### config.mk
export PLATFORM = asap7
export DESIGN_NAME = interval_sequencer
export DESIGN_NICKNAME = d
export VERILOG_FILES = /design/src/rtl/frh_pkg.sv /design/src/rtl/phase_timer.sv /design/src/rtl/interval_sequencer.sv
export SDC_FILE = /design/constraint.sdc
export NUM_CORES = 1
export LEC_CHECK = 0
export BUFFER_PORTS_ARGS = -buffer_cell BUFx2_ASAP7_75t_R
export CORE_MARGIN = 1
export CORE_UTILIZATION = 35
export CORNER = BC
export DETAILED_ROUTE_END_ITERATION = 6
export GPL_TIMING_DRIVEN = 1
export HOLD_SLACK_MARGIN = 2.0
export PLACE_DENSITY = 0.54
export SLEW_MARGIN = 20
export SYNTH_ARGS = -nofsm -noshare
export SYNTH_HDL_FRONTEND = slang
export SYNTH_HIERARCHICAL = 1
export SYNTH_MINIMUM_KEEP_SIZE = 0
export SYNTH_SLANG_ARGS = --single-unit
### constraint.sdc
# times in ps, capacitances in fF
create_clock -name Clk -period 700 [get_ports Clk]
set_input_delay 70 -clock Clk [delete_from_list [all_inputs] [get_ports Clk]]
set_output_delay 70 -clock Clk [all_outputs]
set_load 1 [all_outputs]
### src/rtl/frh_pkg.sv
// Shared encodings for the FRHealth interval sequencer.
// Phase codes double as the FSM state encoding.
package frh_pkg;

    localparam logic [1:0] PH_IDLE  = 2'b00;
    localparam logic [1:0] PH_WORK  = 2'b01;
    localparam logic [1:0] PH_REST  = 2'b10;
    localparam logic [1:0] PH_PAUSE = 2'b11;

    localparam logic [1:0] BU_OFF  = 2'b00;
    localparam logic [1:0] BU_ADV  = 2'b01;
    localparam logic [1:0] BU_SKIP = 2'b10;
    localparam logic [1:0] BU_DONE = 2'b11;

    typedef enum logic [1:0] {
        S_IDLE  = 2'b00,
        S_WORK  = 2'b01,
        S_REST  = 2'b10,
        S_PAUSE = 2'b11
    } state_e;

endpackage

### src/rtl/phase_timer.sv
// Loadable seconds down-counter; saturates at zero and freezes on hold.
module phase_timer #(
    parameter int W = 6
) (
    input  logic         clk,
    input  logic         re,
    input  logic         load,
    input  logic [W-1:0] value,
    input  logic         en,
    input  logic         hold,
    output logic [W-1:0] count,
    output logic         zero
);

    logic [W-1:0] count_q;
    logic [W-1:0] count_d;

    always_comb begin
        count_d = count_q;
        if (load) begin
            count_d = value;
        end else if (en && !hold && count_q != '0) begin
            count_d = count_q - W'(1);
        end
    end

    always_ff @(posedge clk) begin
        if (re) begin
            count_q <= '0;
        end else begin
            count_q <= count_d;
        end
    end

    assign count = count_q;
    assign zero  = (count_q == '0);

endmodule

### src/rtl/interval_sequencer.sv
// Workout/rest interval sequencer with skip, pause/resume and done pulse.
// All outputs are registered; events take effect on the next posedge.
module interval_sequencer
    import frh_pkg::*;
#(
    parameter int CNT_W = 9,
    parameter int TI_W  = 6,
    parameter int N_EX  = 10,
    parameter int EX_W  = 4
) (
    input  logic             Clk,
    input  logic             Re,
    input  logic             Tick,
    input  logic             St,
    input  logic             Sk,
    input  logic             Pa,
    input  logic [CNT_W-1:0] Total,
    input  logic [TI_W-1:0]  WorkSec,
    input  logic [TI_W-1:0]  RestSec,
    output logic [CNT_W-1:0] Cn,
    output logic [TI_W-1:0]  Ti,
    output logic [EX_W-1:0]  WCn,
    output logic [1:0]       Phase,
    output logic [1:0]       Bu,
    output logic             Done
);

    state_e           state_q, state_d;
    logic             ret_q, ret_d;
    logic [CNT_W-1:0] cn_q, cn_d;
    logic [CNT_W-1:0] tot_q, tot_d;
    logic [EX_W-1:0]  wcn_q, wcn_d;
    logic [TI_W-1:0]  work_q, work_d;
    logic [TI_W-1:0]  rest_q, rest_d;
    logic [1:0]       bu_q, bu_d;
    logic             done_q, done_d;

    logic             ld, dec, fin, adv, zero;
    logic [TI_W-1:0]  ld_val;
    logic [1:0]       adv_code;

    always_comb begin
        state_d  = state_q;
        ret_d    = ret_q;
        cn_d     = cn_q;
        tot_d    = tot_q;
        wcn_d    = wcn_q;
        work_d   = work_q;
        rest_d   = rest_q;
        bu_d     = Tick ? BU_OFF : bu_q;
        done_d   = 1'b0;
        ld       = 1'b0;
        ld_val   = work_q;
        dec      = 1'b0;
        fin      = 1'b0;
        adv      = 1'b0;
        adv_code = BU_ADV;

        unique case (state_q)
            S_IDLE: begin
                if (St && Total != '0) begin
                    tot_d   = Total;
                    work_d  = WorkSec;
                    rest_d  = RestSec;
                    cn_d    = CNT_W'(1);
                    wcn_d   = '0;
                    ld      = 1'b1;
                    ld_val  = WorkSec;
                    state_d = S_WORK;
                end
            end
            S_WORK, S_REST: begin
                if (Pa) begin
                    ret_d   = (state_q == S_REST);
                    state_d = S_PAUSE;
                end else if (Sk) begin
                    if (cn_q == tot_q) begin
                        fin = 1'b1;
                    end else begin
                        adv      = 1'b1;
                        adv_code = BU_SKIP;
                    end
                end else if (Tick) begin
                    if (!zero) begin
                        dec = 1'b1;
                    end else if (state_q == S_WORK) begin
                        ld      = 1'b1;
                        ld_val  = rest_q;
                        state_d = S_REST;
                    end else if (cn_q == tot_q) begin
                        fin = 1'b1;
                    end else begin
                        adv = 1'b1;
                    end
                end
            end
            S_PAUSE: begin
                if (Pa) begin
                    state_d = ret_q ? S_REST : S_WORK;
                end
            end
        endcase

        if (adv) begin
            cn_d    = cn_q + CNT_W'(1);
            wcn_d   = (wcn_q == EX_W'(N_EX - 1)) ? '0 : wcn_q + EX_W'(1);
            ld      = 1'b1;
            ld_val  = work_q;
            bu_d    = adv_code;
            state_d = S_WORK;
        end

        if (fin) begin
            bu_d    = BU_DONE;
            done_d  = 1'b1;
            ld      = 1'b1;
            ld_val  = '0;
            wcn_d   = '0;
            cn_d    = '0;
            state_d = S_IDLE;
        end
    end

    always_ff @(posedge Clk) begin
        if (Re) begin
            state_q <= S_IDLE;
            ret_q   <= 1'b0;
            cn_q    <= '0;
            tot_q   <= '0;
            wcn_q   <= '0;
            work_q  <= '0;
            rest_q  <= '0;
            bu_q    <= BU_OFF;
            done_q  <= 1'b0;
        end else begin
            state_q <= state_d;
            ret_q   <= ret_d;
            cn_q    <= cn_d;
            tot_q   <= tot_d;
            wcn_q   <= wcn_d;
            work_q  <= work_d;
            rest_q  <= rest_d;
            bu_q    <= bu_d;
            done_q  <= done_d;
        end
    end

    phase_timer #(
        .W(TI_W)
    ) u_timer (
        .clk  (Clk),
        .re   (Re),
        .load (ld),
        .value(ld_val),
        .en   (dec),
        .hold (state_q == S_PAUSE),
        .count(Ti),
        .zero (zero)
    );

    assign Cn    = cn_q;
    assign WCn   = wcn_q;
    assign Phase = state_q;
    assign Bu    = bu_q;
    assign Done  = done_q;

endmodule

# Word level (Yosys, flattened, before mapping)
# Index checks and enable logic that the tools add are counted.
# word_totals
register_bits	46
out_inout_bits	24
word_cells	115
# classes
add_sub_neg	3
eq_ne	17
mux	64
reduce_logical	20
# ops
op	n
2-to-1 mux 6 bit	10
2-to-1 mux 2 bit	15
2-to-1 mux 1 bit	29
2-to-1 mux 9 bit	3
inequality test 3 bit, second input constant	6
2-to-1 mux 4 bit	4
inequality test 4 bit, second input constant	4
one-hot mux 6 bit (2 select lines)	1
AND reduction 6 bit	2
adder 9 x 1 -> 9 bit, second input constant	1
== test 9 bit	1
nonzero test 9 bit	1
logical NOT 6 bit	1
one-hot mux 2 bit (3 select lines)	1
AND reduction 2 bit	3
nonzero test 2 bit	3
nonzero test 6 bit	1
subtractor 6 x 1 -> 6 bit, second input constant	1
adder 4 x 1 -> 4 bit, second input constant	1
== test 2 bit, second input constant	2
== test 4 bit, second input constant	1
inequality test 2 bit, second input constant	2
OR reduction 2 bit	2
logical AND 1 bit	3
6 further kinds	6

# Logic depth before layout (Yosys ltp)
# Gate-level depths: netlist of run 1.
# depth
word_depth	11
depth_mapped	14
ltp_nobuf	12

# By module
# The synthesis of run 1 kept the hierarchy.
# modules_own_cells
mod	instances	cells_each	area_each_um2	seq_area_each_um2
interval_sequencer	1	270	33.636	11.664
phase_timer	1	53	6.255	1.750

# Least setup slack after synthesis of run 1
# Ideal clock, no wire load.
# synth_path
path_kind	register -> register
from	reg u_timer.count_q[0] (netlist: u_timer/count[0])
to	reg u_timer.count_q[1] (netlist: u_timer/count[1])
setup_time_ps	9.2
t_arrival_ps	299.4
setup_slack_ps	391.4
path_stages_with_launch	14
period_less_slack_ps	308.6
cell_sequence	DFFHQNx1 > BUFx6f > AND5x2 > AND2x2 > INVx1 > OR3x1 > OR4x1 > BUFx2 > NAND2x1 > OR2x2 > INVx1 > AND3x1 > AO21x1 > AO32x1
# synth_via
elab_chain_len	9
elab_cells_between_ends	37
cone_classes	1 x add/sub; 31 x mux; 5 x reduce/logical
# synth_rtl
element	line	rtl
start, declared	phase_timer.sv:15	logic [W-1:0] count_q;
start signal, assigned	phase_timer.sv:31	count_q <= count_d;
logical NOT 6 bit *	phase_timer.sv:36	assign zero = (count_q == '0);
net zero	interval_sequencer.sv:38	logic ld, dec, fin, adv, zero;
2-to-1 mux 1 bit	interval_sequencer.sv:84	if (!zero) begin
2-to-1 mux 1 bit	interval_sequencer.sv:83	end else if (Tick) begin
2-to-1 mux 1 bit	interval_sequencer.sv:76	end else if (Sk) begin
2-to-1 mux 1 bit	interval_sequencer.sv:73	if (Pa) begin
one-hot mux 1 bit (2 select lines) or 2-to-1 mux 1 bit (tied branches)	interval_sequencer.sv:59	unique case (state_q)
2-to-1 mux 1 bit	interval_sequencer.sv:104	if (adv) begin
2-to-1 mux 1 bit *	interval_sequencer.sv:113	if (fin) begin
net ld	interval_sequencer.sv:38	
2-to-1 mux 6 bit or nonzero test 2 bit (tied branches)	--	
# The timed path passes the listed nets; every way through them passes the cells marked *. The select of a mux whose other input is x is not followed.
# A chain may end at the register's enable or synchronous reset.

# Worst setup path after layout of run 1
# layout_path
from	reg state_q[1] (netlist: Phase[1])
to	reg u_timer.count_q[1] (netlist: u_timer/count[1])
# layout_via
elab_chain_len	10
elab_cells_between_ends	39
cone_classes	3 x eq/ne; 30 x mux; 6 x reduce/logical
# layout_rtl
element	line	rtl
start, declared	interval_sequencer.sv:28	state_e state_q, state_d;
start signal, assigned	interval_sequencer.sv:136	state_q <= state_d;
== test 2 x 1 -> 1 bit	interval_sequencer.sv:59, interval_sequencer.sv:86	
2-to-1 mux 1 bit	interval_sequencer.sv:86	end else if (state_q == S_WORK) begin
2-to-1 mux 1 bit	interval_sequencer.sv:84	
2-to-1 mux 1 bit	interval_sequencer.sv:83	
2-to-1 mux 1 bit	interval_sequencer.sv:76	
2-to-1 mux 1 bit	interval_sequencer.sv:73	
one-hot mux 1 bit (2 select lines) or 2-to-1 mux 1 bit (tied branches)	interval_sequencer.sv:59	
2-to-1 mux 1 bit	interval_sequencer.sv:104	
2-to-1 mux 1 bit *	interval_sequencer.sv:113	
net ld	interval_sequencer.sv:38	
2-to-1 mux 6 bit or nonzero test 2 bit (tied branches)	--	
# The timed path passes the listed nets; every way through them passes the cells marked *.

==> results by group, run 1 <==
Status
  • Status: finished, final reports clean

Floorplan
  • Ports: 51
  • Die height: 12.7 um
  • Total core area: 112 sq um
  • Die Width: 12.7 um
  • Core Rows: 39
  • Die area: 161 sq um
  • Initial core utilization: 35.6%

Hold path
  • Hold_sp: RestSec[2]
  • Hold depth: 2
  • Worst Hold Endpoint: rest_q[2]
  • Hold Path Class: in -> reg

CTS
  • Clk slew on worst S/H paths: 21 ps
  • Clk buf depth: 2
  • Hold-fix buffers at CTS: 0
  • CTS tree: done
  • CTS Sinks: 46
  • Root buf cell: BUFx4
  • Num CTS Buffers: 5
  • Number of H-tree levels: 2
  • Post_cts resized: 0
  • Postcts setup bufs: 0
  • Clock network latency to the later pin of the worst-skew pair: 43 ps

Worst setup path
  • CP delay by family, top: simple AND/OR/NAND/NOR gates
  • Crit path buf inv count: 1
  • Required @ worst endpoint: 743 ps
  • Max incr delay on CP: 71 ps
  • Critical-path top delay cell: DFFHQNx1
  • Crit-path cells: AND2x2, NAND2x1, NAND2x1, OR2x2, INVx1, AND3x1, AO21x1, AO32x1
  • Critical path arrival: 409 ps
  • Critical R2R Capture: u_timer/count[1]
  • WS Path Type: reg -> reg
  • Startpoint Class: register
  • FF-to-FF Start: Phase[1]
  • Most frequent CP cell: NAND2x1
  • Crit Path Max Fanout: 37
  • R2R depth: 8
  • CP Capture Type: register
  • R2r setup slk: 334 ps

Placed design
  • Port bufs: 50
  • GPL Wtd Cong: 0.529
  • Detailed Place HPWL: 600 um

Synth
  • Ys flop type: DFFHQNx1
  • Register area share after synthesis: 33.6%
  • Synth unique cells: 38
  • Synth async-reset ratio: 0%
  • Synth Net Count: 350
  • Area share of the largest cell type after synthesis: 33.6%
  • Mapped cell area: 39.9 sq um
  • Synthesis-stage register bit count: 46
  • Synth area leader: DFFHQNx1
  • Synth warnings: 33
  • Mapped Avg Cell Area: 0.124 sq um
  • Post-Synthesis Cells: 323
  • Ranking of synthesized cells by area: DFFHQNx1 (34%), OA21x2 (9.2%), OA211x2 (5.8%)

Final layout
  • Fraction of layout cells with a size suffix above 1: 42.5%
  • Most frequent cells in the layout: BUFx2 (50), DFFHQNx1 (46), OA21x2 (36), INVx1 (33), NOR2x1 (24)
  • Area grow syn2layout: 14.1%
  • Total Nets Final: 393
  • # diodes: 0
  • Commonest non-fill, non-tap cell in the layout: BUFx2

Route
  • Initial DRC Count: 67
  • Aggregate routed wire length: 793 um
  • Vias post-DR: 2946
  • Via density: 6.62
  • DRC Markers: 0
  • Post-DRT Antenna Nets: 0
  • DRT Pass-1 Iters: 4
  • Routed len/inst: 1.78 um

Pwr
  • LEAKAGE: 28.4 nW
  • Pwr Density: 9680 mW/mm^2
  • Max VDD drop: 3390 uV

GRT
  • GRT Util Overall: 6.11%
  • Largest net degree at the start of global routing: 38
  • GRT overflow: 0
  • Via count of the first global-routing pass: 2842
  • First-pass GRT wire length: 1310 um

STA
  • Tmin final: 366 ps
  • Final Hold Violating Endpoints: 0
  • Max Fclk: 2730 MHz
  • Relative slew margins: 34.4%
  • Setup violators final: 0
  • Clock skew: 2.44 ps
  • Hold slack: 44.6 ps
  • Slew @ Worst Pin: 210 ps
  • RSZ-0062 raised after global routing: no
  • Final cycle utilization of the critical path: 52.3%
  • Slew Viols, Final: 0
  • Setup Total Neg Slack: 0 ps

Flow run
  • Max-cap violations: 0
==> synth_stat cells (2+ instances only) <==
cell type,count
AND3x1,17
BUFx2,9
AO22x1,5
DFFHQNx1,46
AOI21x1,5
AND2x2,14
OAI21x1,11
XOR2x2,4
AND5x2,2
OA31x2,3
BUFx6f,4
OA211x2,20
AO32x1,2
AND5x1,2
OR4x1,7
OA21x2,36
AND4x1,4
OR3x1,18
INVx2,4
INVx1,33
NOR2x1,24
OR2x2,6
AND4x2,2
NAND2x1,19
AO21x1,13
==> through the flow <==
| stage | power (mW) | area (sq um) | cells | utilization, % | setup slack, ps |
|---|---|---|---|---|---|
| 6_report | 0.441 | 45.5 | 445 | 40.6 | 334 |
| 2_1_floorplan | 0.352 | 39.9 | 323 | - | 391 |
| 3_3_place_gp | 0.375 | 44.5 | 437 | 39.7 | 296 |
| 3_5_place_dp | 0.374 | 44.5 | 437 | 39.7 | 293 |
| 5_1_grt | 0.457 | 45.5 | 445 | 40.6 | 313 |
| 4_1_cts | 0.443 | 45.5 | 445 | 40.6 | 332 |
==> sequential cells by signal, indices dropped and copies added, names as in the netlist <==
signal	flops
rest_q	6
work_q	6
WCn	4
tot_q	9
Done	1
ret_q	1
Phase	2
Cn	9
Bu	2
u_timer/count	6
==> area by class of cell <==
type | count | area [sq um]
Clock inverter | 1 | 0.0729
Tap cell | 78 | 2.27
Multi-Input combinational cell | 223 | 23.2
Timing Repair Buffer | 50 | 3.65
Fill cell | 611 | 66.5
Inverter | 40 | 1.94
Sequential cell | 46 | 13.4
Clock buffer | 7 | 0.977
==> cell families (layout without fill, tap and decap cells) <==
family,count (synthesis),count (layout),synth area share (%)
xor gates and xnor gates,5,5,2.01
AOI/OAI and AO/OA,97,97,27.3
and+or+nand+nor,121,121,28.9
buffers and inverters,54,98,8.19
DFF,46,46,33.6
==> worst max-delay path by stage <==
stage                                start                to  slack [ps]  cells after the start
after global routing              Phase[1]  u_timer/count[1]         313                      8
after global placement            Total[8]  u_timer/count[1]         296                     10
after floorplan           u_timer/count[0]  u_timer/count[1]         391                     13
after CTS                         Phase[1]  u_timer/count[1]         332                      8
after detailed placement          Total[8]  u_timer/count[1]         293                     10
final                             Phase[1]  u_timer/count[1]         334                      8
==> per-layer routing <==
metal	up-vias	global-route usage [%]	part of all wire, %	routed length (um)
M2	1589	14.9	46	361
M7	-	0	0	0
M3	117	11.7	46	366
M6	0	0	0	0
M1	1212	-	-	-
M5	0	1.32	2.1	17
M4	28	1.84	6.2	49
==> worst reg2reg max path, stage delays in order (launching register included) <==
cell      delay [ps]
DFFHQNx1          71
AND2x2            34
NAND2x1           68
NAND2x1           70
OR2x2             39
INVx1             26
AND3x1            19
AO21x1            15
AO32x1            22
==> power breakdown <==
group          switching (mW)  internal [mW]
Combinational           0.102          0.104
Clock                  0.0341         0.0372
Sequential             0.0273          0.137
Total                   0.163          0.278
Power figures use the tool's default switching activity.
==> run 2, diff against run 1 <==
clock period = 380 ps   (was 700 ps; I/O delays follow)
==> run 2 against run 1 <==
Core utilization is 0.26 points higher. Critical endpoint unchanged. Register-to-register slack worse by 280 ps. Critical path depth is 3 higher. Via count is 1.9% lower. Clock power is 98% higher. Largest cell class unchanged. Combinational power is 85% higher. Non-clock buffer count is 2 higher. Largest power group unchanged. Critical path type unchanged. Sequential power is 85% higher. Routed wire length is 0.63% higher.
==> results by group, run 2 (same netlist as run 1, synthesis figures left out) <==
Floorplan
  • Die Width: 12.7 um
  • Total core area: 112 sq um
  • Core Rows: 39
  • Initial core utilization: 35.6%
  • Die area: 161 sq um
  • Die height: 12.7 um
  • Ports: 51

Worst setup path
  • CP Capture Type: register
  • Required @ worst endpoint: 426 ps
  • Critical path arrival: 372 ps
  • FF-to-FF Start: u_timer/count[0]
  • Startpoint Class: register
  • WS Path Type: reg -> reg
  • Critical path launch point: u_timer/count[0]
  • Crit Path Max Fanout: 12

STA
  • Max Fclk: 3080 MHz
  • Setup Total Neg Slack: 0 ps
  • RSZ-0062 raised after global routing: no
  • Final cycle utilization of the critical path: 85.5%
  • Slew Viols, Final: 0
  • Worst setup margin: 54.9 ps
  • Relative slew margins: 67.3%
  • Setup violators final: 0
  • Clock skew: 3.84 ps
  • Slew @ Worst Pin: 105 ps
  • Final Hold Violating Endpoints: 0
  • Tmin final: 325 ps

Placed design
  • Port bufs: 50
  • Placed cell areas: 44.7 sq um
  • Pre-CTS WS: 50.6 ps
  • Detailed Place HPWL: 598 um
  • GPL Wtd Cong: 0.525

GRT
  • First-pass GRT wire length: 1320 um
  • GRT overflow: 0
  • Largest net degree at the start of global routing: 37
  • GRT Util Overall: 6.24%
  • Via count of the first global-routing pass: 2803

Final layout
  • Total Nets Final: 395
  • # diodes: 0
  • Multi-input logic area: 23.2 sq um
  • Fraction of layout cells with a size suffix above 1: 42.8%
  • Most frequent cells in the layout: BUFx2 (50), DFFHQNx1 (46), OA21x2 (36), INVx1 (33), NOR2x1 (24)
  • Commonest non-fill, non-tap cell in the layout: BUFx2
  • # fillers: 579
  • Area grow syn2layout: 14.9%
  • Post-route design area: 45.8 sq um
  • FF/Latch Area: 13.4 sq um

Pwr
  • LEAKAGE: 28.7 nW
  • Pwr Density: 18000 mW/mm^2
  • Max VDD drop: 5910 uV

CTS
  • Root buf cell: BUFx4
  • Clk buf depth: 2
  • CTS tree: done
  • Hold-fix buffers at CTS: 0
  • Clock network latency to the later pin of the worst-skew pair: 45 ps
  • Postcts setup bufs: 0
  • Post_cts resized: 0
  • Clk slew on worst S/H paths: 24 ps
  • Number of H-tree levels: 2
  • CTS Sinks: 46
  • Num CTS Buffers: 5

Route
  • Via density: 6.46
  • DRT M2 WL: 360 um
  • Wire length on M3: 367 um
  • Initial DRC Count: 50
  • Post-DRT Antenna Nets: 0
  • Routed len/inst: 1.79 um
  • DRT Pass-1 Iters: 3
  • Aggregate routed wire length: 798 um
  • DR WL M4: 49 um
  • DRC Markers: 0
  • Vias post-DR: 2889

Hold path
  • Hold Path Class: in -> reg
  • Hold_sp: RestSec[0]

Status
  • Status: finished, final reports clean

Flow run
  • Max-cap violations: 0
==> run 2: cell count changes in the layout (fill, tap and decap cells not counted) <==
| cell | delta |
|---|---|
| BUFx12 | -2 |
| BUFx3 | +2 |
| BUFx24 | +1 |
| INVx3 | -1 |
| INVx5 | +1 |
| INVx6 | +1 |
==> run 2: worst paths after layout <==
| path | slack, ps | cells after the start | to |
|---|---|---|---|
| worst max-delay path | 55 | 11 | u_timer/count[1] |
| worst min-delay path | 11 | 2 | rest_q[0] |
| worst max register to register | 55 | 11 | u_timer/count[1] |
| worst min register to register | 47 | 2 | Bu[0] |
==> run 2: critical path, stage by stage, from the launching register on <==
cell	delay (ps)
DFFHQNx1	62
AND5x2	35
AND2x2	19
INVx1	6
OR3x1	23
OR4x1	47
NAND2x1	18
OR2x2	30
INVx1	26
AND3x1	20
AO21x1	15
AO32x1	22
==> run 2: layer usage <==
| layer | track usage, % | part of all wire, % |
|---|---|---|
| M3 | 11.9 | 46 |
| M2 | 15.1 | 45 |
| M5 | 1.62 | 2.6 |
| M4 | 1.89 | 6.1 |
| M6 | 0 | 0 |
| M7 | 0 | 0 |
==> run 2: layout make-up <==
type | count | area share (%)
clock buffers | 6 | 2.07
clock inverters | 2 | 0.477
inverters | 40 | 4.23
multi-input cells | 223 | 50.7
flip-flops and latches | 46 | 29.3
well taps | 78 | 4.96
repair buffers | 52 | 8.34
==> run 2: power breakdown <==
group,switching (mW),internal [mW]
Clock,0.0699,0.0715
Combinational,0.188,0.191
Sequential,0.0508,0.252
==> run 2: through the flow <==
| step | hold slack [ps] | utilization (%) | instances | power [mW] |
|---|---|---|---|---|
| after global routing | 8.80 | 40.9 | 447 | 0.855 |
| after detailed placement | 46.8 | 39.9 | 439 | 0.691 |
| after CTS | 10.8 | 40.9 | 447 | 0.829 |
| after global placement | 45.2 | 39.9 | 439 | 0.691 |
| final | 10.6 | 40.9 | 447 | 0.823 |
| after floorplan | 43.5 | - | 323 | 0.648 |
==> run 3, diff against run 2 <==
RECOVER_POWER = 100   (was unset)
==> run 3 against run 2 <==
Routed wire length down 0.13%. Maximum frequency down 0.58%. Setup slack worse by 1.9 ps. Core utilization down 0.49 points. Global-route usage unchanged. Non-clock buffer count unchanged. Critical path depth unchanged. Final cell count unchanged. Hold slack about the same. Largest cell class unchanged. Sequential share of layout area up 0.36 points.
==> results by group, run 3 (same netlist as run 1, synthesis figures left out) <==
Status
  • Status: finished, final reports clean

CTS
  • Clk slew on worst S/H paths: 24 ps
  • Root buf cell: BUFx4
  • Hold-fix buffers at CTS: 0
  • Postcts setup bufs: 0
  • CTS tree: done
  • CTS Sinks: 46
  • Num CTS Buffers: 5
  • Clk buf depth: 2
  • Number of H-tree levels: 2
  • Clock network latency to the later pin of the worst-skew pair: 45 ps
  • Post_cts resized: 0

GRT
  • First-pass GRT wire length: 1320 um
  • Largest net degree at the start of global routing: 37
  • GRT Util Overall: 6.24%
  • Via count of the first global-routing pass: 2803
  • GRT overflow: 0

Route
  • DRT M2 WL: 360 um
  • Aggregate routed wire length: 797 um
  • Post-DRT Antenna Nets: 0
  • DRT Pass-1 Iters: 3
  • DRC Markers: 0
  • Wire length on M3: 364 um
  • Initial DRC Count: 63
  • DR WL M4: 51 um
  • Routed len/inst: 1.78 um
  • Vias post-DR: 2891
  • Via density: 6.47

Floorplan
  • Total core area: 112 sq um
  • Die area: 161 sq um
  • Core Rows: 39
  • Die Width: 12.7 um
  • Initial core utilization: 35.6%
  • Die height: 12.7 um
  • Ports: 51

Final layout
  • Area grow syn2layout: 13.5%
  • Commonest non-fill, non-tap cell in the layout: BUFx2
  • Post-route design area: 45.3 sq um
  • Most frequent cells in the layout: BUFx2 (51), DFFHQNx1 (46), INVx1 (39), OA21x2 (36), NOR2x1 (24)
  • Total Nets Final: 395
  • Fraction of layout cells with a size suffix above 1: 40.4%
  • # diodes: 0
  • Post-layout util: 40.4%

Flow run
  • Max-cap violations: 0

STA
  • Clock skew: 3.81 ps
  • Relative slew margins: 64.9%
  • Setup Total Neg Slack: 0 ps
  • RSZ-0062 raised after global routing: no
  • Slew Viols, Final: 0
  • Worst setup margin: 53.1 ps
  • Max Fclk: 3060 MHz
  • Slew @ Worst Pin: 112 ps
  • Final Hold Violating Endpoints: 0
  • Hold slack: 10.6 ps
  • Tmin final: 327 ps
  • Setup violators final: 0
  • Final cycle utilization of the critical path: 86.0%

Hold path
  • Hold depth: 2
  • Hold Path Class: in -> reg
  • Hold_sp: RestSec[0]
  • Worst Hold Endpoint: rest_q[0]

Pwr
  • P_sw: 0.305 mW
  • Clk pwr share: 17.3%
  • Net Sw Frac: 37.4%
  • Max VDD drop: 5520 uV
  • Logic gate share of total power: 45.9%
  • Seq pwr share: 36.8%
  • Pint: 0.510 mW
  • LEAKAGE: 28.3 nW
  • Pwr Density: 18000 mW/mm^2

Placed design
  • Pre-CTS WS: 50.6 ps
  • GPL Wtd Cong: 0.525
  • Detailed Place HPWL: 598 um
  • Port bufs: 50
  • Placed cell areas: 44.7 sq um

Worst setup path
  • CP Capture Type: register
  • WS Path Type: reg -> reg
  • Crit Path Max Fanout: 12
  • Startpoint Class: register
  • Critical R2R Capture: u_timer/count[1]
  • Critical-path top delay cell: DFFHQNx1
  • R2r setup slk: 53 ps
  • Most frequent CP cell: INVx1
  • Max incr delay on CP: 61 ps
  • Crit-path cells: AND5x1, AND2x2, INVx1, OR3x1, OR4x1, NAND2x1, OR2x2, INVx1, AND3x1, AO21x1, AO32x1
  • FF-to-FF Start: u_timer/count[0]
  • R2R depth: 11
  • Required @ worst endpoint: 426 ps
  • Critical path arrival: 373 ps
-- run 3: changes by cell type in the layout (fill, tap and decap cells not counted), moves of 2 or more --
cell / previous run / this run
INVx1: 33 / 39
INVx2: 4 / 0
AND5x1: 2 / 4
AND5x2: 2 / 0
-- run 3: layout make-up --
type	instances	area [sq um]
clock buffer	6	0.948
inverter	40	1.81
timing repair buffer	52	3.81
multi-input combinational	223	22.8
tap	78	2.27
sequential	46	13.4
clock inverter	2	0.219
fill	586	66.7
-- run 3: worst max path at each step --
stage / from / to / slack [ps]
after global placement: u_timer/count[0] / u_timer/count[1] / 54
after CTS: u_timer/count[0] / u_timer/count[1] / 55
after floorplan: u_timer/count[0] / u_timer/count[1] / 71
after global routing: u_timer/count[0] / u_timer/count[1] / 42
final: u_timer/count[0] / u_timer/count[1] / 53
after detailed placement: u_timer/count[0] / u_timer/count[1] / 51
-- run 3: power by group through the flow --
| stage | clock network, mW | logic [mW] | registers (mW) |
|---|---|---|---|
| floorplan | 0 | 0.357 | 0.292 |
| global placement | 0 | 0.379 | 0.311 |
| detailed placement | 0 | 0.380 | 0.311 |
| CTS | 0.144 | 0.381 | 0.304 |
| global route | 0.148 | 0.395 | 0.303 |
| finish | 0.141 | 0.374 | 0.300 |
-- run 3: through the flow --
step                instances  total power [mW]
floorplan                 323             0.648
global placement          439             0.691
detailed placement        439             0.691
CTS                       447             0.829
global route              447             0.846
finish                    447             0.815
-- run 3: critical path, delay by kind of cell, from the launching register on --
kind / cells / cell delay [ps]
flops: 1 / 61
simple gates: 7 / 196
compound gates: 2 / 37
buf+inv: 2 / 32
-- run 3: layer usage --
metal	global-route usage (%)	part of all wire (%)	vias to the layer above
M7	0	0	-
M6	0	0	0
M5	1.62	2.6	0
M4	1.89	6.4	29
M3	11.9	46	135
M2	15.1	45	1511
M1	-	-	1216
